File: config.mk
export PLATFORM = asap7
export DESIGN_NAME = gate_shift_seq_flat
export DESIGN_NICKNAME = d
export VERILOG_FILES = /design/src/rtl/gate_shift_seq_pkg.sv /design/src/rtl/gate_shift_seq_if.sv /design/src/rtl/gate_shift_seq_gate_bit.sv /design/src/rtl/gate_shift_seq.sv /design/src/flat_wrapper.sv
export SDC_FILE = /design/constraint.sdc
export NUM_CORES = 1
export LEC_CHECK = 0
export BUFFER_PORTS_ARGS = -buffer_cell BUFx4_ASAP7_75t_R
export CAP_MARGIN = 40
export CORE_ASPECT_RATIO = 0.6
export CORE_MARGIN = 1.5
export CORE_UTILIZATION = 51
export CORNER = TC
export CTS_CLUSTER_SIZE = 24
export DETAILED_ROUTE_END_ITERATION = 8
export GPL_ROUTABILITY_DRIVEN = 1
export MAX_ROUTING_LAYER = M5
export PLACE_DENSITY = 0.8
export SYNTH_ARGS = -nofsm -noshare
export SYNTH_HDL_FRONTEND = slang
export SYNTH_SLANG_ARGS = --single-unit
File: constraint.sdc
# times in ps, capacitances in fF
create_clock -name clk -period 300 [get_ports clk]
set_input_delay 30 -clock clk [delete_from_list [all_inputs] [get_ports clk]]
set_output_delay 30 -clock clk [all_outputs]
set_load 5 [all_outputs]
File: src/rtl/gate_shift_seq_pkg.sv
// Shared definitions for the bit-serial gate/shift sequencer: op codes,
// FSM states and the direction/rotate encodings.
package gate_shift_pkg;

  localparam logic [2:0] OP_AND  = 3'd0;
  localparam logic [2:0] OP_OR   = 3'd1;
  localparam logic [2:0] OP_NAND = 3'd2;
  localparam logic [2:0] OP_NOR  = 3'd3;
  localparam logic [2:0] OP_XOR  = 3'd4;
  localparam logic [2:0] OP_XNOR = 3'd5;
  localparam logic [2:0] OP_NOTA = 3'd6;
  localparam logic [2:0] OP_PASS = 3'd7;

  localparam logic DIR_LEFT  = 1'b0;
  localparam logic DIR_RIGHT = 1'b1;

  localparam logic ROT_LOGICAL = 1'b0;
  localparam logic ROT_ROTATE  = 1'b1;

  typedef enum logic [1:0] {
    IDLE  = 2'd0,
    EVAL  = 2'd1,
    SHIFT = 2'd2,
    DONE  = 2'd3
  } state_t;

endpackage

File: src/rtl/gate_shift_seq_if.sv
// Operand/result handshake bundle of the sequencer; the producer/consumer
// side uses the master modport, the sequencer itself the slave modport.
interface gate_shift_seq_if #(
  parameter int WIDTH = 4
);

  localparam int SHW = $clog2(WIDTH);

  logic             in_valid;
  logic             in_ready;
  logic [WIDTH-1:0] a;
  logic [WIDTH-1:0] b;
  logic [2:0]       op;
  logic [SHW-1:0]   shamt;
  logic             dir;
  logic             rot;
  logic             out_valid;
  logic             out_ready;
  logic [WIDTH-1:0] result;
  logic             busy;

  modport master (
    output in_valid, a, b, op, shamt, dir, rot, out_ready,
    input  in_ready, out_valid, result, busy
  );

  modport slave (
    input  in_valid, a, b, op, shamt, dir, rot, out_ready,
    output in_ready, out_valid, result, busy
  );

endinterface

File: src/rtl/gate_shift_seq_gate_bit.sv
// Combinational 1-bit logic gate with op select; the sequencer time-shares
// a single instance across all operand bits.
module gate_bit
  import gate_shift_pkg::*;
(
  input  logic       a,
  input  logic       b,
  input  logic [2:0] op,
  output logic       y
);

  always_comb begin
    y = 1'b0;
    case (op)
      OP_AND:  y = a & b;
      OP_OR:   y = a | b;
      OP_NAND: y = ~(a & b);
      OP_NOR:  y = ~(a | b);
      OP_XOR:  y = a ^ b;
      OP_XNOR: y = ~(a ^ b);
      OP_NOTA: y = ~a;
      OP_PASS: y = a;
      default: y = a;
    endcase
  end

endmodule

File: src/rtl/gate_shift_seq.sv
// Bit-serial logic-and-shift sequencer: evaluates one gate bit per cycle,
// then shifts/rotates the assembled word one position per cycle.
module gate_shift_seq
  import gate_shift_pkg::*;
#(
  parameter int WIDTH = 4
) (
  input  logic               clk,
  input  logic               rst_n,
  gate_shift_seq_if.slave    bus
);

  localparam int SHW = $clog2(WIDTH);

  state_t           state_q, state_d;
  logic [WIDTH-1:0] a_q, a_d;
  logic [WIDTH-1:0] b_q, b_d;
  logic [2:0]       op_q, op_d;
  logic             dir_q, dir_d;
  logic             rot_q, rot_d;
  logic [WIDTH-1:0] acc_q, acc_d;
  logic [SHW-1:0]   cnt_q, cnt_d;
  logic [SHW-1:0]   sh_cnt_q, sh_cnt_d;
  logic             gate_y;

  gate_bit u_gate_bit (
    .a  (a_q[cnt_q]),
    .b  (b_q[cnt_q]),
    .op (op_q),
    .y  (gate_y)
  );

  always_ff @(posedge clk or negedge rst_n) begin
    if (!rst_n) begin
      state_q  <= IDLE;
      a_q      <= '0;
      b_q      <= '0;
      op_q     <= '0;
      dir_q    <= 1'b0;
      rot_q    <= 1'b0;
      acc_q    <= '0;
      cnt_q    <= '0;
      sh_cnt_q <= '0;
    end else begin
      state_q  <= state_d;
      a_q      <= a_d;
      b_q      <= b_d;
      op_q     <= op_d;
      dir_q    <= dir_d;
      rot_q    <= rot_d;
      acc_q    <= acc_d;
      cnt_q    <= cnt_d;
      sh_cnt_q <= sh_cnt_d;
    end
  end

  // The shift counter is loaded with shamt at accept so SHIFT can run straight off it.
  always_comb begin
    state_d  = state_q;
    a_d      = a_q;
    b_d      = b_q;
    op_d     = op_q;
    dir_d    = dir_q;
    rot_d    = rot_q;
    acc_d    = acc_q;
    cnt_d    = cnt_q;
    sh_cnt_d = sh_cnt_q;

    case (state_q)
      IDLE: begin
        if (bus.in_valid) begin
          a_d      = bus.a;
          b_d      = bus.b;
          op_d     = bus.op;
          dir_d    = bus.dir;
          rot_d    = bus.rot;
          sh_cnt_d = bus.shamt;
          acc_d    = '0;
          cnt_d    = '0;
          state_d  = EVAL;
        end
      end

      EVAL: begin
        acc_d[cnt_q] = gate_y;
        cnt_d        = cnt_q + SHW'(1);
        if (cnt_q == SHW'(WIDTH - 1)) begin
          cnt_d   = '0;
          state_d = (sh_cnt_q != '0) ? SHIFT : DONE;
        end
      end

      SHIFT: begin
        if (dir_q == DIR_RIGHT) begin
          acc_d = {(rot_q == ROT_ROTATE) ? acc_q[0] : 1'b0, acc_q[WIDTH-1:1]};
        end else begin
          acc_d = {acc_q[WIDTH-2:0], (rot_q == ROT_ROTATE) ? acc_q[WIDTH-1] : 1'b0};
        end
        sh_cnt_d = sh_cnt_q - SHW'(1);
        if (sh_cnt_q == SHW'(1)) begin
          state_d = DONE;
        end
      end

      DONE: begin
        if (bus.out_ready) begin
          state_d = IDLE;
        end
      end

      default: state_d = IDLE;
    endcase
  end

  assign bus.in_ready  = (state_q == IDLE);
  assign bus.busy      = (state_q == EVAL) || (state_q == SHIFT);
  assign bus.out_valid = (state_q == DONE);
  assign bus.result    = acc_q;

endmodule

File: src/flat_wrapper.sv
// flat-port wrapper written by rule: the top's interface ports become plain ports
module gate_shift_seq_flat import gate_shift_pkg::*;
#(
  parameter int WIDTH = 4
)
  (clk, rst_n, bus_in_valid, bus_a, bus_b, bus_op, bus_shamt, bus_dir, bus_rot, bus_out_ready, bus_in_ready, bus_out_valid, bus_result, bus_busy);
  gate_shift_seq_if #(.WIDTH(WIDTH)) bus_i ();
  input  logic clk;
  input  logic rst_n;
  input wire logic [$bits(bus_i.in_valid)-1:0] bus_in_valid;
  input wire logic [$bits(bus_i.a)-1:0] bus_a;
  input wire logic [$bits(bus_i.b)-1:0] bus_b;
  input wire logic [$bits(bus_i.op)-1:0] bus_op;
  input wire logic [$bits(bus_i.shamt)-1:0] bus_shamt;
  input wire logic [$bits(bus_i.dir)-1:0] bus_dir;
  input wire logic [$bits(bus_i.rot)-1:0] bus_rot;
  input wire logic [$bits(bus_i.out_ready)-1:0] bus_out_ready;
  output wire logic [$bits(bus_i.in_ready)-1:0] bus_in_ready;
  output wire logic [$bits(bus_i.out_valid)-1:0] bus_out_valid;
  output wire logic [$bits(bus_i.result)-1:0] bus_result;
  output wire logic [$bits(bus_i.busy)-1:0] bus_busy;
  assign bus_i.in_valid = bus_in_valid;
  assign bus_i.a = bus_a;
  assign bus_i.b = bus_b;
  assign bus_i.op = bus_op;
  assign bus_i.shamt = bus_shamt;
  assign bus_i.dir = bus_dir;
  assign bus_i.rot = bus_rot;
  assign bus_i.out_ready = bus_out_ready;
  assign bus_in_ready = bus_i.in_ready;
  assign bus_out_valid = bus_i.out_valid;
  assign bus_result = bus_i.result;
  assign bus_busy = bus_i.busy;
  gate_shift_seq #(.WIDTH(WIDTH)) u_core (.clk(clk), .rst_n(rst_n), .bus(bus_i));
endmodule
==> metrics.md, run 1 <==
| Metric | Value |
|---|---|
| Failing checks | negative setup slack |
| Total global-route track usage | 0.0721 |
| Core Util, Final | 0.689 |
| Post-synth top flop | DFFASRHQNx1 |
| Worst EP required | 331 ps |
| Compound-cell area share of the yosys netlist | 0.296 |
| Pre-CTS WS | -0.761 ps |
| Clk slew on worst S/H paths | 43 ps |
| Ant. Diodes | 0 |
| DR vias | 1708 |
| Fin crit period | 305 ps |
| Part of the power in registers | 0.283 |
| Final wirelength | 412 microns |
| Kind of critical path | reg -> reg |
| Top-count cell post-synth | AO21x1 |
| CP endpoint kind | register |
| H-tree depth | 1 |
| Xor and xnor area share after synthesis | 0.0148 |
| Synth top area cells | DFFASRHQNx1 40%, AO21x1 12%, NOR2x1 5.6% |
| Clk network pwr share | 0.058 |
| Post-CTS sizing | 0 |
| Max Cap Viol | 0 |
| Avg Vias per Cell | 6.30 |
| Post-CTS Setup Bufs | 0 |
| Clock Tree Buf Depth | 2 |
| Mapped cell area | 21.7 sq um |
| Share of cells above drive strength 1 | 0.391 |
| Top cells by count, synth | 29 x AO21x1, 23 x DFFASRHQNx1, 17 x INVx1 |
| Layout Skew | 4.42 ps |
| Largest net degree at the start of global routing | 27 |
| Clock Latency Late Sink | 50 ps |
| FF+latch count, synth | 23 |
| GRT Residual Overflow | 0 |
| Logic pwr share | 0.659 |
| Final ANT Viol Nets | 0 |
| Buffers on Ports | 25 |
| M3 wire len | 195 microns |
| FMAX | 3280 MHz |
| Async set-or-reset flop fraction in the synthesized netlist | 1.00 |
| Placement Cell Area | 26.6 sq um |
| Sequential area share after synthesis | 0.402 |
| Adder-Cell Fraction of Synth Area | 0.0121 |
| Layout area overhead | 29.2% |
| Final Max Tran Viols | 0 |
| Worst setup margin | -5.24 ps |
| Clock sink count | 23 |
| Root Driver | BUFx2 |
| Mean post-synth cell area | 0.131 sq um |
| 1st-pass router iterations | 4 |
| Status | finished, violations left |
| Warning count from the yosys run | 1 |
| Cell-internal power | 0.418 mW |
| Unrepaired setup endpoints after global routing | yes |
| Period utilization | 1.02 |
| CP arrival | 337 ps |
| Core area | 40.7 sq um |
| Number of remaining DRC errors | 0 |
| Inserted Clock Buffers | 3 |
| HP Class | in -> reg |
| Nets@finish | 255 |
| First-pass GRT wire length | 686 microns |
| Max-slew headroom | 0.682 |
| Routed len/inst | 1.52 microns |
| Switching fraction of total power | 0.423 |
| Placer Congestion | 0.636 |
| Vias in the first global route | 1532 |
| Lkg Pwr | 19.1 nW |
| Chip Height | 8.05 microns |
| Boundary pin count | 26 |
| Main combinational cell family by area after synthesis | compound AO/OA/AOI/OAI gates |
| Slew @ Worst Pin | 102 ps |
| Max IR drop VDD | 7.14 mV |
| Synth unique cells | 25 |
| Synth area leader | DFFASRHQNx1 |
| Fin. Hold Viols | 0 |
| Post-synth top area share | 0.402 |
| Peak fanout along the critical path | 11 |
| Hold slack final | 4.23 ps |
| DR WL M4 | 30 microns |
| Simple-gate share of the synthesized area | 0.206 |
| Syn Inst Count | 166 |
| Critical path startpoint category | register |
| Net Sw Power | 0.307 mW |
| Die X | 11.4 microns |
| Pwr per Cell Area | 25900 nW/um^2 |
| WL M2 | 175 microns |
| Setup TNS | -10.1 ps |
| Fin area | 28.0 sq um |
| Post-detail-place hpwl | 325 microns |
| Iter 0 DRT Violations | 58 |
| Setup violations, final | 2 |
| Die ar. | 92.0 sq um |
| Initial Utilization | 0.533 |
| CTS tree | built |
| Rows | 18 |
==> final cells by class <==
| class | instances | area (sq um) |
|---|---|---|
| fill | 215 | 12.7 |
| multi-input combinational | 116 | 11.5 |
| sequential | 23 | 8.72 |
| timing repair buffer | 51 | 4.67 |
| tap | 36 | 1.05 |
| tie | 23 | 1.01 |
| inverter | 18 | 0.802 |
| clock buffer | 3 | 0.219 |
| clock inverter | 1 | 0.0875 |
==> kinds of logic after synthesis <==
logic type	Yosys count
flops	23
compound gates	61
other cells	1
fa+ha+maj	2
xor+xnor	2
buf+inv	26
simple gates	51
==> flip-flops by register name, indices dropped and copies added (netlist names) <==
register and count:
u_core.b_q 4, u_core.rot_q 1, u_core.state_q 2, u_core.bus.result 4, u_core.cnt_q 2, u_core.op_q 3
u_core.dir_q 1, u_core.a_q 4, u_core.sh_cnt_q 2
==> worst max-delay path: stages, from the launching register on <==
cell,delay (ps)
DFFASRHQNx1,71
BUFx6f,27
NAND2x1,11
OA211x2,38
OR3x1,33
OR2x2,24
AO21x1,20
OA211x2,43
AOI221x1,19
==> power groups by stage <==
stage / logic [mW] / registers [mW] / clock network [mW]
floorplan: 0.396 / 0.198 / 0
finish: 0.478 / 0.205 / 0.0418
global placement: 0.467 / 0.208 / 0
CTS: 0.478 / 0.206 / 0.0422
detailed placement: 0.474 / 0.209 / 0
global route: 0.497 / 0.209 / 0.0449
==> layout by cell type, fill, tap and decap left out <==
cell,Yosys,final
OR2x2,6,6
BUFx6f,1,1
BUFx4,0,25
OA21x2,12,12
AOI22x1,1,1
AND2x2,8,8
AO22x1,2,2
OR4x1,1,1
NAND2x1,11,11
AOI21x1,5,5
XNOR2x2,1,1
MAJx2,2,2
AO21x1,29,29
BUFx2,7,18
NOR2x1,14,14
AOI221x1,2,2
OR3x1,5,5
AND3x1,6,6
INVx1,17,17
OA211x2,6,6
BUFx3,0,10
OAI21x1,1,1
OAI22x1,3,3
XOR2x2,1,1
INVx4,0,1
INVx2,1,1
TIEHIx1,1,23
DFFASRHQNx1,23,23
==> worst paths after layout <==
kind	startpoint	cells past startpoint	slack (ps)	to
max	u_core.cnt_q[0]$_DFFE_PN0P_	8	-5	u_core.bus.result[2]$_DFFE_PN0P_
min	bus_out_ready	3	4	u_core.state_q[1]$_DFFE_PN0P_
max reg2reg	u_core.cnt_q[0]$_DFFE_PN0P_	8	-5	u_core.bus.result[2]$_DFFE_PN0P_
min reg2reg	u_core.sh_cnt_q[1]$_DFFE_PN0P_	1	58	u_core.sh_cnt_q[1]$_DFFE_PN0P_
max in group asynchronous	rst_n	3	248	u_core.b_q[0]$_DFFE_PN0P_
min in group asynchronous	rst_n	3	22	u_core.bus.result[3]$_DFFE_PN0P_
==> routing by layer <==
layer	GRT usage	part of all wire	vias to the layer above
M4	0.0213	0.073	17
M1	-	-	677
M2	0.129	0.42	930
M5	0.0126	0.024	0
M6	-	0	0
M3	0.107	0.47	84
M7	-	0	-
==> timing repair <==
action	4_1_cts	5_1_grt
hold buffers	15	0
setup endpoints to repair	2	4
endpoints found under the hold margin	36	0
==> through the flow <==
stage / cells / power [mW]
floorplan: 188 / 0.595
global placement: 252 / 0.674
detailed placement: 252 / 0.683
CTS: 271 / 0.726
global route: 271 / 0.751
finish: 271 / 0.725
(Power assumes the default switching activity.)
==> inputs of run 2 (changes only) <==
Settings changed: SYNTH_HIERARCHICAL set to 1, SYNTH_MINIMUM_KEEP_SIZE set to 0.
==> metrics.md, run 2 <==
| Metric | Value |
|---|---|
| Synth top area cells | DFFASRHQNx1 41%, AO21x1 12%, NOR2x1 8.3% |
| Layout Skew | 4.79 ps (+0.363 ps) |
| Clock Latency Late Sink | 49 ps (-2 ps) |
| Clk network pwr share | 0.062 (+0.004) |
| CP arrival | 386 ps (+49 ps) |
| Core area | 37.9 sq um (-6.8%) |
| Top cells by count, synth | 29 x AO21x1, 23 x DFFASRHQNx1, 20 x INVx1, 20 x NOR2x1, 9 x AND3x1 |
| Routed len/inst | 1.56 microns (+2.9%) |
| First-pass GRT wire length | 703 microns (+2.5%) |
| Placer Congestion | 0.648 (+1.9%) |
| CTS tree | built |
| Unrepaired setup endpoints after global routing | yes |
| Worst R2R End | u_core/bus.result[1]$_DFFE_PN0P_ |
| Most common cell after layout, fill and taps aside | AO21x1 |
| Rows | 17 (-1) |
| Max IR drop VDD | 5.80 mV (-19%) |
| H-tree depth | 1 (unchanged) |
| Worst Path Buf+Inv | 0 (-1) |
| Post-detail-place hpwl | 322 microns (-0.89%) |
| Clock Tree Buf Depth | 2 (unchanged) |
| Most common cell on crit path | AO21x1 |
| Die ar. | 90.0 sq um (-2.1%) |
| Reg2reg path depth | 10 (+2) |
| Total global-route track usage | 0.0801 (+0.00799) |
| Syn Inst Count | 160 (-3.6%) |
| Die X | 11.3 microns (-1.1%) |
| Clk slew on worst S/H paths | 38 ps (-5 ps) |
| Initial Utilization | 0.555 (+0.0214) |
| Critical path startpoint category | register |
| Largest net degree at the start of global routing | 27 (unchanged) |
| Peak fanout along the critical path | 5 (-6) |
| Boundary pin count | 26 (unchanged) |
| FF+latch count, synth | 23 (unchanged) |
| GRT Residual Overflow | 0 (unchanged) |
| Largest stage delay on the critical path | 81 ps (+10 ps) |
| Final wirelength | 416 microns (+0.97%) |
| Inserted Clock Buffers | 3 (unchanged) |
| DR vias | 1664 (-2.6%) |
| Cell-internal power | 0.381 mW (-9.0%) |
| Synth area leader | DFFASRHQNx1 |
| Net Sw Power | 0.268 mW (-13%) |
| Logic pwr share | 0.647 (-0.012) |
| Mean post-synth cell area | 0.131 sq um (+0.61%) |
| CP top delay family | compound AO/OA/AOI/OAI gates |
| Layout area overhead | 29.4% |
| CP endpoint kind | register |
| Buffers on Ports | 25 (unchanged) |
| Synth unique cells | 30 (+20%) |
| Top-count cell post-synth | AO21x1 |
| Mapped cell area | 21.0 sq um (-3.0%) |
| Final ANT Viol Nets | 0 (unchanged) |
| Lkg Pwr | 19.4 nW (+1.5%) |
| Ant. Diodes | 0 (unchanged) |
| Root Driver | BUFx2 |
| Fin. Hold Viols | 0 (unchanged) |
| Avg Vias per Cell | 6.26 (-0.74%) |
| Clock sink count | 23 (unchanged) |
| Post-synth top area share | 0.414 (+0.0125) |
| Fin crit period | 339 ps (+33.4 ps) |
| FMAX | 2950 MHz (-9.9%) |
| Sequential area share after synthesis | 0.414 (+0.0125) |
| Period utilization | 1.13 (+0.111) |
| Reg-to-Reg Start | u_core/cnt_q[1]$_DFFE_PN0P_ |
| Pre-CTS WS | -40.8 ps (-40.0 ps) |
| HP Class | in -> reg |
| Hold depth | 2 (-1) |
| Iter 0 DRT Violations | 29 (-50%) |
| Setup violations, final | 4 (+2) |
| Status | finished, violations left |
| Worst path slowest cell | DFFASRHQNx1 |
| Hold path startpoint | bus_rot |
| Vias in the first global route | 1495 (-2.4%) |
| Final Max Tran Viols | 0 (unchanged) |
| Switching fraction of total power | 0.413 (-0.00988) |
| Max-slew headroom | 0.680 (-0.00266) |
| Most frequent cells in the layout | 28 x AO21x1, 25 x BUFx4, 23 x DFFASRHQNx1, 23 x TIEHIx1 |
| Slew @ Worst Pin | 103 ps (+0.852 ps) |
| Worst setup margin | -38.7 ps (-33.4 ps) |
| Number of remaining DRC errors | 0 (unchanged) |
| Share of cells above drive strength 1 | 0.362 (-0.0294) |
| Async set-or-reset flop fraction in the synthesized netlist | 1.00 (unchanged) |
| Worst EP required | 347 ps (+16 ps) |
| 1st-pass router iterations | 4 (unchanged) |
| CP cell instances | NAND2x1 > OA211x2 > AO21x2 > NOR2x1 > AO21x1 > NOR3x1 > OR5x1 > AND3x2 > AO32x1 > AO21x1 |
| Warning count from the yosys run | 34 (+33) |
| Post-synth top flop | DFFASRHQNx1 |
| R2r setup slk | -39 ps (-33 ps) |
| Pwr per Cell Area | 23800 nW/um^2 (-7.9%) |
| Part of the power in registers | 0.291 (+0.008) |
| Setup TNS | -143 ps (-133 ps) |
| Failing checks | negative setup slack |
| Hold path endpoint | u_core/rot_q$_DFFE_PN0P_ |
| Kind of critical path | reg -> reg |
| Chip Height | 7.98 microns (-0.96%) |
| Nets@finish | 252 (-1.2%) |
| Max Cap Viol | 0 (unchanged) |
==> run 2: cell types whose count changed after synthesis, moves of 4 or more <==
cell     delta
NAND2x1     -6
AOI21x1     -4
OAI21x1     +6
NOR2x1      +6
OA21x2      -9
BUFx2       -6
==> run 2: logic make-up after synthesis <==
| group | share of synthesized area |
|---|---|
| and+or+nand+nor | 0.238 |
| AOI/OAI and AO/OA | 0.246 |
| buffers and inverters | 0.0936 |
| DFF | 0.414 |
| adders and majority gates | 0.00624 |
| other | 0.00208 |
==> run 2: timing repair <==
item | in CTS | in global routing
gates cloned | 0 | 0
setup buffers | 2 | 1
endpoints found under the hold margin | 23 | 12
hold buffers | 2 | 12
pin swaps | 0 | 1
resized for setup | 2 | 0
endpoints found under the setup margin | 5 | 5
==> run 2: power by group through the flow <==
stage	Combinational [mW]	Clock (mW)	Sequential [mW]
after floorplan	0.342	0	0.185
final	0.420	0.0401	0.189
after CTS	0.410	0.0408	0.191
after detailed placement	0.396	0	0.198
after global routing	0.437	0.0436	0.192
after global placement	0.388	0	0.197
==> run 2: worst max-delay path by stage <==
stage                                      from                                to  slack [ps]  cells after the start
floorplan           u_core/cnt_q[1]$_DFFE_PN0P_  u_core/bus.result[1]$_DFFE_PN0P_         -56                     10
global placement    u_core/cnt_q[1]$_DFFE_PN0P_  u_core/bus.result[1]$_DFFE_PN0P_         -35                      9
detailed placement  u_core/cnt_q[1]$_DFFE_PN0P_  u_core/bus.result[1]$_DFFE_PN0P_         -41                      9
CTS                 u_core/cnt_q[1]$_DFFE_PN0P_  u_core/bus.result[1]$_DFFE_PN0P_         -39                     10
global route        u_core/cnt_q[1]$_DFFE_PN0P_  u_core/bus.result[0]$_DFFE_PN0P_         -47                     10
finish              u_core/cnt_q[1]$_DFFE_PN0P_  u_core/bus.result[1]$_DFFE_PN0P_         -39                     10
==> run 2: final cells by class <==
cell class	count	area, sq um
Timing Repair Buffer	54	4.94
Inverter	21	0.933
Tap cell	34	0.991
Tie cell	23	1.01
Sequential cell	23	8.72
Fill cell	199	10.7
Clock buffer	4	0.292
Multi-Input combinational cell	107	10.3
==> run 2: routing by layer <==
metal	routed length, microns	track usage
M7	0	-
M6	0	-
M5	18	0.0183
M4	48	0.0262
M3	186	0.113
M2	162	0.143
==> run 2: metrics by stage <==
stage	hold slack [ps]	util	instances	power [mW]	area (sq um)
6_report	3.27	0.718	266	0.649	27.2
5_1_grt	0.899	0.718	266	0.673	27.2
4_1_cts	0.984	0.692	253	0.642	26.3
3_5_place_dp	42.4	0.674	245	0.593	25.6
3_3_place_gp	40.9	0.674	245	0.585	25.6
2_1_floorplan	8.84	-	182	0.527	22.0
